==> config.mk <==
export PLATFORM = ihp-sg13g2
export DESIGN_NAME = ik_stage_sequencer
export DESIGN_NICKNAME = d
export VERILOG_FILES = /design/src/rtl/ik_stage_sequencer.sv
export SDC_FILE = /design/constraint.sdc
export NUM_CORES = 1
export LEC_CHECK = 0
export BUFFER_PORTS_ARGS = -buffer_cell sg13g2_buf_2
export CORE_UTILIZATION = 27
export CTS_CLUSTER_SIZE = 6
export DETAILED_ROUTE_END_ITERATION = 6
export PLACE_DENSITY_LB_ADDON = 0.12
export SLEW_MARGIN = 30
export SYNTH_ARGS = -nofsm -noshare
export SYNTH_HDL_FRONTEND = slang
export SYNTH_SLANG_ARGS = --single-unit
==> constraint.sdc <==
create_clock -name clk -period 1.1 [get_ports clk]
set_input_delay 0 -clock clk [delete_from_list [all_inputs] [get_ports clk]]
set_output_delay 0 -clock clk [all_outputs]
set_load 0.005 [all_outputs]
==> src/rtl/ik_stage_sequencer.sv <==
// IK stage sequencer: steps the eight IK datapath stages with one-hot clock enables (reach reject path under IK_REACH_CHECK_EN).
// Latency: sum(LAT_*) stage cycles after the start edge, then one DONE cycle carrying dataReady.
// Backpressure: none; enable is sampled only in IDLE and abort cancels any active sequence at the next edge.
module ik_stage_sequencer #(
    parameter int LAT_T2D   = 6,
    parameter int LAT_COS   = 14,
    parameter int LAT_SIN   = 30,
    parameter int LAT_K1    = 11,
    parameter int LAT_K2    = 11,
    parameter int LAT_GAMMA = 11,
    parameter int LAT_ATAN  = 40,
    parameter int LAT_TH    = 14
) (
    input  logic       clk,
    input  logic       reset,
    input  logic       enable,
    input  logic       abort,
    input  logic       cos_out_of_range,
    output logic [7:0] stage_en,
    output logic       stage_last,
    output logic [3:0] stage_id,
    output logic       busy,
    output logic       dataReady,
    output logic       unreachable
);

    typedef enum logic [3:0] {
        S_IDLE  = 4'd0,
        S_T2D   = 4'd1,
        S_COS   = 4'd2,
        S_SIN   = 4'd3,
        S_K1    = 4'd4,
        S_K2    = 4'd5,
        S_GAMMA = 4'd6,
        S_ATAN  = 4'd7,
        S_TH    = 4'd8,
        S_DONE  = 4'd9,
        S_ERR   = 4'd10
    } state_t;

    state_t     r_state;
    state_t     w_next_state;
    state_t     w_succ;
    logic [7:0] r_cnt;
    logic [7:0] w_next_cnt;
    logic       w_in_stage;
    logic       w_cnt_zero;
    logic       w_reject;

    // Counter reload value for a stage: it counts LAT-1 down to 0.
    function automatic logic [7:0] f_load(input state_t s);
        case (s)
            S_T2D:   f_load = 8'(LAT_T2D - 1);
            S_COS:   f_load = 8'(LAT_COS - 1);
            S_SIN:   f_load = 8'(LAT_SIN - 1);
            S_K1:    f_load = 8'(LAT_K1 - 1);
            S_K2:    f_load = 8'(LAT_K2 - 1);
            S_GAMMA: f_load = 8'(LAT_GAMMA - 1);
            S_ATAN:  f_load = 8'(LAT_ATAN - 1);
            S_TH:    f_load = 8'(LAT_TH - 1);
            default: f_load = 8'd0;
        endcase
    endfunction

    assign w_in_stage = (r_state >= S_T2D) && (r_state <= S_TH);
    assign w_cnt_zero = (r_cnt == 8'd0);
    assign w_succ     = state_t'(r_state + 4'd1);

`ifdef IK_REACH_CHECK_EN
    assign w_reject = (r_state == S_COS) && w_cnt_zero && cos_out_of_range;
`else
    logic w_unused_cos;
    assign w_unused_cos = cos_out_of_range;
    assign w_reject     = 1'b0;
`endif

    always_ff @(posedge clk or negedge reset) begin
        if (!reset) begin
            r_state <= S_IDLE;
            r_cnt   <= 8'd0;
        end else begin
            r_state <= w_next_state;
            r_cnt   <= w_next_cnt;
        end
    end

    always_comb begin
        w_next_state = r_state;
        w_next_cnt   = r_cnt;
        if (abort && (r_state != S_IDLE)) begin
            w_next_state = S_IDLE;
            w_next_cnt   = 8'd0;
        end else begin
            case (r_state)
                S_IDLE: begin
                    if (enable && !abort) begin
                        w_next_state = S_T2D;
                        w_next_cnt   = f_load(S_T2D);
                    end
                end
                S_DONE, S_ERR: begin
                    w_next_state = S_IDLE;
                    w_next_cnt   = 8'd0;
                end
                default: begin
                    if (!w_in_stage) begin
                        w_next_state = S_IDLE;
                        w_next_cnt   = 8'd0;
                    end else if (!w_cnt_zero) begin
                        w_next_cnt = r_cnt - 8'd1;
                    end else if (w_reject) begin
                        w_next_state = S_ERR;
                        w_next_cnt   = 8'd0;
                    end else begin
                        // TH's successor is DONE, whose reload value is zero.
                        w_next_state = w_succ;
                        w_next_cnt   = f_load(w_succ);
                    end
                end
            endcase
        end
    end

    always_comb begin
        stage_en = 8'd0;
        if (w_in_stage) begin
            stage_en[3'(r_state - 4'd1)] = 1'b1;
        end
    end

    assign stage_last = w_in_stage && w_cnt_zero;
    assign stage_id   = r_state;
    assign busy       = (r_state != S_IDLE);
    assign dataReady  = (r_state == S_DONE);

`ifdef IK_REACH_CHECK_EN
    assign unreachable = (r_state == S_ERR);
`else
    assign unreachable = 1'b0;
`endif

endmodule

==> summary.txt, run 1 <==
Detailed Route WL: 3.48 mm
Pre-CTS WS: 0.0810 ns
YS warnings: 1
Fmax: 948 MHz
Clock sinks: 12
Metal2 global-route usage: 10.4%
Register area share after synthesis: 38.5%
Mapped Nets: 116
Cell Pwr Density: 1030 nW/um^2
Clock Pin Slew Worst Setup and Hold Paths: 0.05 ns
Metal3 wire len: 1.63 mm
Drt first pass iters: 4
XOR/XNOR share of the synthesized area: 4.76%
Most frequent cells in the layout: buf_2 (23), buf_1 (21), nor2_1 (19)
I/O Buffers: 18
Syn Inst Count: 111
Num rows: 19
Num CTS Buffers: 3
Via-to-Cell Ratio: 5.82
Tcrit/Tclk final: 95.9%
Metal3 Track Usage GR: 7.01%
First-pass GRT wire length: 5.82 mm
Post-synthesis simple-gate area fraction: 34.2%
Peak VDD IR: 0.00551 V
Most common cell after layout, fill and taps aside: buf_2
Static Leakage: 223 nW
Max Buffers Root-to-Sink: 2
CP startpoint kind: register
CP peak stage delay: 0.23 ns
Total gr overflow: 0
H-tree depth: 1
Final setup violation count: 0
Max-fanout violation count: 0
CTS tree: done
Top cells by area, synth: dfrbpq_1 (39%), nor2_1 (9.5%), o21ai_1 (7.1%)
Total GRT Usage: 4.24%
# Taps: 0
Top cell type by total area after synthesis: dfrbpq_1
Avg Inst Size Synth: 13.7 um^2
Gr busiest metal: Metal2
Critical Path End Type: register
Core area: 5380 um^2
Worst-Margin Slew: 0.247 ns
Drt wl/cell: 22.8 um
WHS: 0.0385 ns
Mux cell area share after synthesis: 1.19%
Fillers: 370
Initial antenna violation count: 0
WP buf/inv: 0
Fin nets: 160
Share of the synthesized area in the top cell type: 38.5%
Metal2 wire length: 1.82 mm
Rel. slew slack: 90.1%
Final min period: 1.06 ns
Die W: 110 um
Worst EP required: 1.15 ns
Clock Skews: 0.00230 ns
Worst Path Arrival: 1.10 ns
Setup TNS Final: 0 ns
Initial core utilization: 28.4%
Metal4 usage: 0%
CP max-delay cell: a221oi_1
Compound-Gate Fraction of Synth Area: 14.6%
Status: finished, final reports clean
Vias: 890
Worst min-delay path category: primary input to asynchronous set/reset pin
Count of state elements after synthesis: 12
Main combinational cell family by area after synthesis: simple AND/OR/NAND/NOR gates
Die area: 12100 um^2
Antenna fix cells: 0
Final Hold Fails: 0
Unrepaired setup endpoints after global routing: yes
Routed Antenna Nets: 0
HPWL Detailed: 2.79 mm
CTS root buf: buf_4
Drc violations: 0
Crit Path Class: register to register
Synthesized cell area: 1530 um^2
Worst skew pair latency: 0.18 ns
Layout cell share with drive strength beyond 1: 22.2%
IO Pins: 21
Metal4 routed WL: 39 um
GP Congestion: 0.474
Hold Buf Count CTS: 0
Die Y: 110 um
Count of final max-slew check failures: 0
Total power: 0.00196 W
Critical-path cell list: nor4_2 > nand3_1 > a221oi_1 > a21oi_1 > o21ai_1
Max-cap viol count: 0
Max FO, Critical Path: 3
Vias in the first global route: 951
Initial DRC Count: 66
Final worst slack: 0.0449 ns
Delay-heaviest family, CP: compound AO/OA/AOI/OAI gates
Largest net degree at the start of global routing: 9
Distinct cell type count after synthesis: 30
Area Growth Syn to Fin: 24.5%
## sequential cells by signal (all words and copies together), names as in the netlist
| register | cells |
|---|---|
| r_cnt | 8 |
| stage_id | 4 |
## power breakdown
part | switching (W) | internal (W)
combinational | 0.000527 | 0.000429
clock | 0.000104 | 0.000101
sequential | 0.0000532 | 0.000743
## cells in the mapped netlist, drive strengths merged
cell type	count
or2	3
nand3	5
a22oi	2
o21ai	12
a221oi	2
nand2	7
inv	6
xnor2	2
dfrbpq	12
buf	6
nand2b	7
mux2	1
nor2	20
and3	1
xor2	3
and2	1
or4	1
nor3	7
or3	1
nor2b	1
nand4	2
a21oi	5
a21o	1
nor4	2
tielo	1
## area by class of cell
type | instances | area (um^2) | share of cell area [%]
clock buffers | 3 | 43.5 | 2.29
inverters | 6 | 32.7 | 1.72
multi-input cells | 86 | 840 | 44.2
flip-flops and latches | 12 | 591 | 31.1
tie cells | 1 | 7.26 | 0.382
repair buffers | 45 | 385 | 20.2
## worst register-to-register path, stage by stage (launching register included)
cell	delay, ns
dfrbpq_1	0.19
nor4_2	0.19
nand3_1	0.15
a221oi_1	0.23
a21oi_1	0.08
o21ai_1	0.09
## logic make-up (layout without fill, tap and decap cells)
logic type / after synthesis / count (layout)
and+or+nand+nor: 58 / 58
AOI/OAI and AO/OA: 22 / 22
DFF: 12 / 12
buffers and inverters: 12 / 54
xor gates and xnor gates: 5 / 5
other: 1 / 1
muxes: 1 / 1
## metrics by stage
step	util, %	instances	cell area, um^2
floorplan	-	111	1530
detailed placement	34.2	149	1840
finish	35.3	153	1900
CTS	35.0	152	1880
global placement	34.2	149	1840
global route	35.3	153	1900
## metal layers
layer   vias up  share of wire [%]
Metal5        -                  0
Metal1      471                  -
Metal4        0                1.1
Metal3        8                 47
Metal2      411                 52
## path summary, 6_finish.rpt
kind / from / end / slack, ns / cells after the start
min reg2reg: r_cnt[7] / r_cnt[7] / 0.33 / 2
min: reset / stage_id[2] / 0.04 / 1
max reg2reg: r_cnt[5] / r_cnt[2] / 0.04 / 5
max: r_cnt[5] / r_cnt[2] / 0.04 / 5
max in group asynchronous: reset / r_cnt[7] / 0.74 / 2
min in group clk: abort / stage_id[2] / 0.04 / 3
## repair_timing
| action | CTS | global route |
|---|---|---|
| setup endpoints to repair | 0 | 11 |
| gates resized for setup | 0 | 4 |
| setup buffers | 0 | 2 |
(Power assumes the default switching activity.)
==> run 2: changes to the inputs <==
--- a/config.mk
+++ b/config.mk
@@ -5,10 +5,11 @@
 export SDC_FILE = /design/constraint.sdc
 export NUM_CORES = 1
 export LEC_CHECK = 0
-export BUFFER_PORTS_ARGS = -buffer_cell sg13g2_buf_2
 export CORE_UTILIZATION = 27
 export CTS_CLUSTER_SIZE = 6
 export DETAILED_ROUTE_END_ITERATION = 6
+export DONT_BUFFER_PORTS = 1
+export MAX_ROUTING_LAYER = Metal4
 export PLACE_DENSITY_LB_ADDON = 0.12
 export SLEW_MARGIN = 30
 export SYNTH_ARGS = -nofsm -noshare
==> constraint.sdc (replaced) <==
create_clock -name clk -period 1.1 [get_ports clk]
set_input_delay 0 -clock clk [delete_from_list [all_inputs] [get_ports clk]]
set_output_delay 0 -clock clk [all_outputs]
set_load 0.02 [all_outputs]
==> summary.txt, run 2 (synthesis gave the netlist of run 1 again) <==
Clock Pin Slew Worst Setup and Hold Paths: 0.05 ns (about the same)
Fin nets: 147 (-8.1%)
Max reg flops: 8 (unchanged)
Area Growth Syn to Fin: 19.1%
Worst min-delay path category: primary input to register
Finished Layout Cells: 141 (-7.8%)
Worst EP required: 1.15 ns (about the same)
Total power: 0.00195 W (about the same)
Max FO, Critical Path: 3 (unchanged)
CTS root buf: buf_4
Combinational power share: 48.2% (-0.6 points)
# Taps: 0 (unchanged)
Routed Antenna Nets: 0 (unchanged)
Rel. slew slack: 87.5% (-2.7 points)
Total gr overflow: 0 (unchanged)
Via-to-Cell Ratio: 5.87 (+0.83%)
Top reg by flops: r_cnt
Max Buffers Root-to-Sink: 2 (unchanged)
Clk pwr share: 10.8% (+0.3 points)
Worst-Margin Slew: 0.314 ns (+0.0669 ns)
First-pass GRT wire length: 5.28 mm (-9.2%)
Num CTS Buffers: 3 (unchanged)
I/O Buffers: 0 (-18)
Final min period: 1.04 ns (-0.0139 ns)
Metal3 wire len: 1.58 mm (-2.8%)
Switching share of total power: 37.0% (+2.1 points)
Die area: 12100 um^2 (unchanged)
Die Y: 110 um (unchanged)
Cell Pwr Density: 1080 nW/um^2 (+4.4%)
Pre-CTS WS: 0.0111 ns (-0.0699 ns)
Initial DRC Count: 47 (-29%)
Largest net degree at the start of global routing: 13 (+4)
Critical Path End Type: register
Initial antenna violation count: 0 (unchanged)
CP startpoint kind: register
Most frequent cells in the layout: buf_1 (24), nor2_1 (19), o21ai_1 (12)
Final setup violation count: 0 (unchanged)
Fmax: 960 MHz (+1.3%)
Detailed Route WL: 3.39 mm (-2.5%)
Max-fanout violation count: 0 (unchanged)
Int Power: 0.00123 W (-3.2%)
Unrepaired setup endpoints after global routing: yes
Antenna fix cells: 0 (unchanged)
GP Congestion: 0.596 (+26%)
Peak VDD IR: 0.00539 V (-2.2%)
Sequential share of power: 41.0% (+0.3 points)
Vias: 827 (-7.1%)
Layout cell share with drive strength beyond 1: 14.9% (-7.3 points)
NetSw: 0.000724 W (+5.8%)
CTS tree: done
Clock sinks: 12 (unchanged)
HPWL Detailed: 2.65 mm (-4.9%)
Metal4 routed WL: 23 um (-41%)
Drt first pass iters: 4 (unchanged)
Count of final max-slew check failures: 0 (unchanged)
Metal2 wire length: 1.79 mm (-1.5%)
Final Hold Fails: 0 (unchanged)
Total GRT Usage: 5.46% (+1.2 points)
Fillers: 376 (+1.6%)
Tcrit/Tclk final: 94.7% (-1.3 points)
Num rows: 19 (unchanged)
Crit Path Class: register to register
H-tree depth: 1 (unchanged)
Core area: 5380 um^2 (unchanged)
Die W: 110 um (unchanged)
Worst Path Arrival: 1.09 ns (about the same)
IO Pins: 21 (unchanged)
Worst skew pair latency: 0.17 ns (about the same)
Drc violations: 0 (unchanged)
Drt wl/cell: 24.1 um (+5.8%)
Static Leakage: 226 nW (+1.6%)
Register Area: 593 um^2 (+0.31%)
Vias in the first global route: 852 (-10%)
Final worst slack: 0.0588 ns (+0.0139 ns)
R2r setup slk: 0.06 ns (about the same)
DP Cell Count: 128 (-14%)
Status: finished, final reports clean
Most common cell after layout, fill and taps aside: buf_1
Clock Skews: 0.00126 ns (-0.00104 ns)
Max-cap viol count: 0 (unchanged)
Initial core utilization: 28.4% (unchanged)
Multi-input combinational cell area: 858 um^2 (+2.2%)
[run 2: cell types whose count changed in the layout (fill, tap and decap cells not counted), sizes merged]
cell         delta
buf            -15
dlygate4sd3     +3
[run 2: worst paths after layout]
kind                               start           to  depth (start not counted)
worst min register to register  r_cnt[7]     r_cnt[7]                          2
worst max register to register  r_cnt[4]     r_cnt[2]                          5
worst min-delay path               abort     r_cnt[6]                          3
min in group asynchronous          reset     r_cnt[7]                          2
worst max-delay path            r_cnt[4]     r_cnt[2]                          5
max in group asynchronous          reset  stage_id[3]                          2
[run 2: area by class of cell]
class                      count  area share [%]
inverter                       6            1.80
tie                            1           0.399
sequential                    12            32.6
timing repair buffer          32            15.2
clock buffer                   4            2.79
multi-input combinational     86            47.2
[run 2: worst max-delay path, stage by stage (launching register included)]
cell      delay, ns
dfrbpq_2       0.19
nor4_2         0.18
nand3_1        0.13
a221oi_1       0.23
a21oi_1        0.08
o21ai_1        0.10
[run 2: stage by stage]
stage	utilization, %	setup TNS [ns]	hold WS [ns]	area [um^2]
floorplan	-	0	0.0970	1540
global placement	30.5	0	0.106	1640
detailed placement	30.5	0	0.106	1640
CTS	32.3	0	0.0284	1740
global route	33.8	-0.0593	0.00837	1820
finish	33.8	0	0.00239	1820
[run 2: routing by layer]
metal | vias up | track usage [%] | share of wire [%]
Metal3 | 4 | 6.51 | 47
Metal1 | 450 | - | -
Metal5 | - | - | 0
Metal4 | 0 | 0 | 0.68
Metal2 | 373 | 9.50 | 53
[run 2: what timing repair did]
item | CTS | global route
gates resized for setup | 1 | 9
setup buffers | 0 | 4
setup endpoints to repair | 2 | 13
hold endpoints to repair | 14 | 0
pin swaps | 1 | 8
hold buffers | 3 | 0
[run 2: power by group through the flow]
| stage | combinational (W) | clock (W) | sequential [W] |
|---|---|---|---|
| final | 0.000941 | 0.000212 | 0.000802 |
| after global placement | 0.000871 | 0 | 0.000809 |
| after floorplan | 0.000603 | 0 | 0.000831 |
| after global routing | 0.00105 | 0.000240 | 0.000807 |
| after CTS | 0.000897 | 0.000221 | 0.000798 |
| after detailed placement | 0.000873 | 0 | 0.000807 |
==> run 3: changes to the inputs <==
--- a/config.mk
+++ b/config.mk
@@ -5,6 +5,8 @@
 export SDC_FILE = /design/constraint.sdc
 export NUM_CORES = 1
 export LEC_CHECK = 0
+export CELL_PAD_IN_SITES_DETAIL_PLACEMENT = 0
+export CELL_PAD_IN_SITES_GLOBAL_PLACEMENT = 1
 export CORE_UTILIZATION = 27
 export CTS_CLUSTER_SIZE = 6
 export DETAILED_ROUTE_END_ITERATION = 6
==> summary.txt, run 3 (synthesis gave the netlist of run 1 again) <==
Status: finished, final reports clean
WHS: 0.000558 ns (-0.00183 ns)
Vias: 813 (-1.7%)
Top reg by flops: r_cnt
Worst EP required: 1.14 ns (about the same)
CP max-delay cell: a221oi_1
CTS root buf: buf_4
GP Congestion: 0.602 (+0.99%)
Die area: 12100 um^2 (unchanged)
Die Y: 110 um (unchanged)
Worst min-delay path category: primary input to register
Max Buffers Root-to-Sink: 2 (unchanged)
IO Pins: 21 (unchanged)
CP startpoint kind: register
Worst skew pair latency: 0.17 ns (about the same)
Metal4 routed WL: 41 um (+78%)
Count of final max-slew check failures: 0 (unchanged)
First-pass GRT wire length: 5.63 mm (+6.5%)
Tcrit/Tclk final: 92.7% (-2.0 points)
Static Leakage: 228 nW (+0.63%)
Area Growth Syn to Fin: 17.0%
Critical Path Source: r_cnt[6]
Final min period: 1.02 ns (-0.0218 ns)
Clock Skews: 0.000521 ns (-0.000739 ns)
Worst-Margin Slew: 0.328 ns (+0.0133 ns)
Antenna fix cells: 0 (unchanged)
Drc violations: 0 (unchanged)
R2r endpoint: r_cnt[0]
Initial antenna violation count: 0 (unchanged)
Worst Setup EP: r_cnt[0]
Core area: 5380 um^2 (unchanged)
Layout cell share with drive strength beyond 1: 14.4% (-0.51 points)
Worst r2r path cells: 5 (unchanged)
Unrepaired setup endpoints after global routing: yes
Max-cap viol count: 0 (unchanged)
Detailed Route WL: 3.42 mm (+0.80%)
Max FO, Critical Path: 3 (unchanged)
Max-fanout violation count: 0 (unchanged)
HPWL Detailed: 2.73 mm (+3.2%)
Most frequent cells in the layout: buf_1 (24), nor2_1 (19), o21ai_1 (12)
Worst Path Arrival: 1.06 ns (-0.03 ns)
Fmax: 981 MHz (+2.1%)
Die W: 110 um (unchanged)
Crit Path Class: register to register
# Taps: 0 (unchanged)
Final Hold Fails: 0 (unchanged)
Max reg flops: 8 (unchanged)
Metal3 wire len: 1.57 mm (-0.63%)
Routed Antenna Nets: 0 (unchanged)
Final setup violation count: 0 (unchanged)
Clock Pin Slew Worst Setup and Hold Paths: 0.05 ns (about the same)
CP peak stage delay: 0.21 ns (-0.02 ns)
Most common cell after layout, fill and taps aside: buf_1
Post-route cell area: 1790 um^2 (-1.8%)
Drt wl/cell: 24.6 um (+2.2%)
Initial DRC Count: 50 (+6.4%)
Peak VDD IR: 0.00371 V (-31%)
Critical-path cell list: nor4_2 > nand3_1 > a221oi_1 > nor2_1 > o21ai_1
I/O Buffers: 0 (unchanged)
Critical R2R Launch: r_cnt[6]
Area after DPL: 1650 um^2 (+1.0%)
Fin nets: 145 (-1.4%)
CTS tree: done
Via-to-Cell Ratio: 5.85 (-0.28%)
Cell Pwr Density: 1090 nW/um^2 (+1.0%)
Metal2 wire length: 1.81 mm (+1.1%)
H-tree depth: 1 (unchanged)
Largest net degree at the start of global routing: 13 (unchanged)
Total gr overflow: 0 (unchanged)
Num CTS Buffers: 3 (unchanged)
Total GRT Usage: 5.85% (+0.39 points)
Num rows: 19 (unchanged)
Drt first pass iters: 4 (unchanged)
Initial core utilization: 28.4% (unchanged)
Vias in the first global route: 879 (+3.2%)
Rel. slew slack: 86.9% (-0.53 points)
R2r setup slk: 0.08 ns (+0.02 ns)
Critical Path End Type: register
Clock sinks: 12 (unchanged)
==> run 3: layout make-up <==
class,instances,area [um^2]
sequential,12,591
tie,1,7.26
fill,373,3590
multi-input combinational,86,851
clock buffer,4,50.8
timing repair buffer,30,250
inverter,6,34.5
==> run 3: worst min path at each step <==
stage / start / endpoint / depth (start not counted)
2_1_floorplan: reset / r_cnt[0] / 0
3_3_place_gp: reset / stage_id[0] / 0
3_5_place_dp: reset / r_cnt[0] / 0
4_1_cts: enable / r_cnt[1] / 3
5_1_grt: abort / r_cnt[1] / 3
6_report: abort / r_cnt[1] / 3
==> run 3: what timing repair did <==
action | in CTS | in global routing
gates resized for setup | 0 | 9
setup buffers | 0 | 1
hold buffers | 2 | 0
setup endpoints to repair | 0 | 11
endpoints found under the hold margin | 13 | 0
==> run 3: power by group <==
| group | total [W] | switching, W | internal [W] |
|---|---|---|---|
| registers | 0.000798 | 0.0000567 | 0.000741 |
| clock network | 0.000209 | 0.0000983 | 0.000111 |
| logic | 0.000932 | 0.000565 | 0.000367 |
| total | 0.00194 | 0.000720 | 0.00122 |
==> run 3: layer usage <==
layer	track usage, %	share of wire [%]
Metal2	10.5	53
Metal5	-	0
Metal3	6.78	46
Metal4	0	1.2
==> run 3: critical path: cells and delay by family (launching register included) <==
family	cells	cell delay, ns
flops	1	0.20
simple gates	3	0.38
compound gates	2	0.31
==> run 3: stage by stage <==
stage,utilization [%],power (W),worst slack (ns),instances,setup TNS (ns)
2_1_floorplan,-,0.00143,0.0111,111,0
3_3_place_gp,30.8,0.00171,0.0517,130,0
3_5_place_dp,30.8,0.00170,0.0286,130,0
4_1_cts,32.3,0.00193,0.00254,136,0
5_1_grt,33.2,0.00210,-0.0323,139,-0.0446
6_report,33.2,0.00194,0.0806,139,0
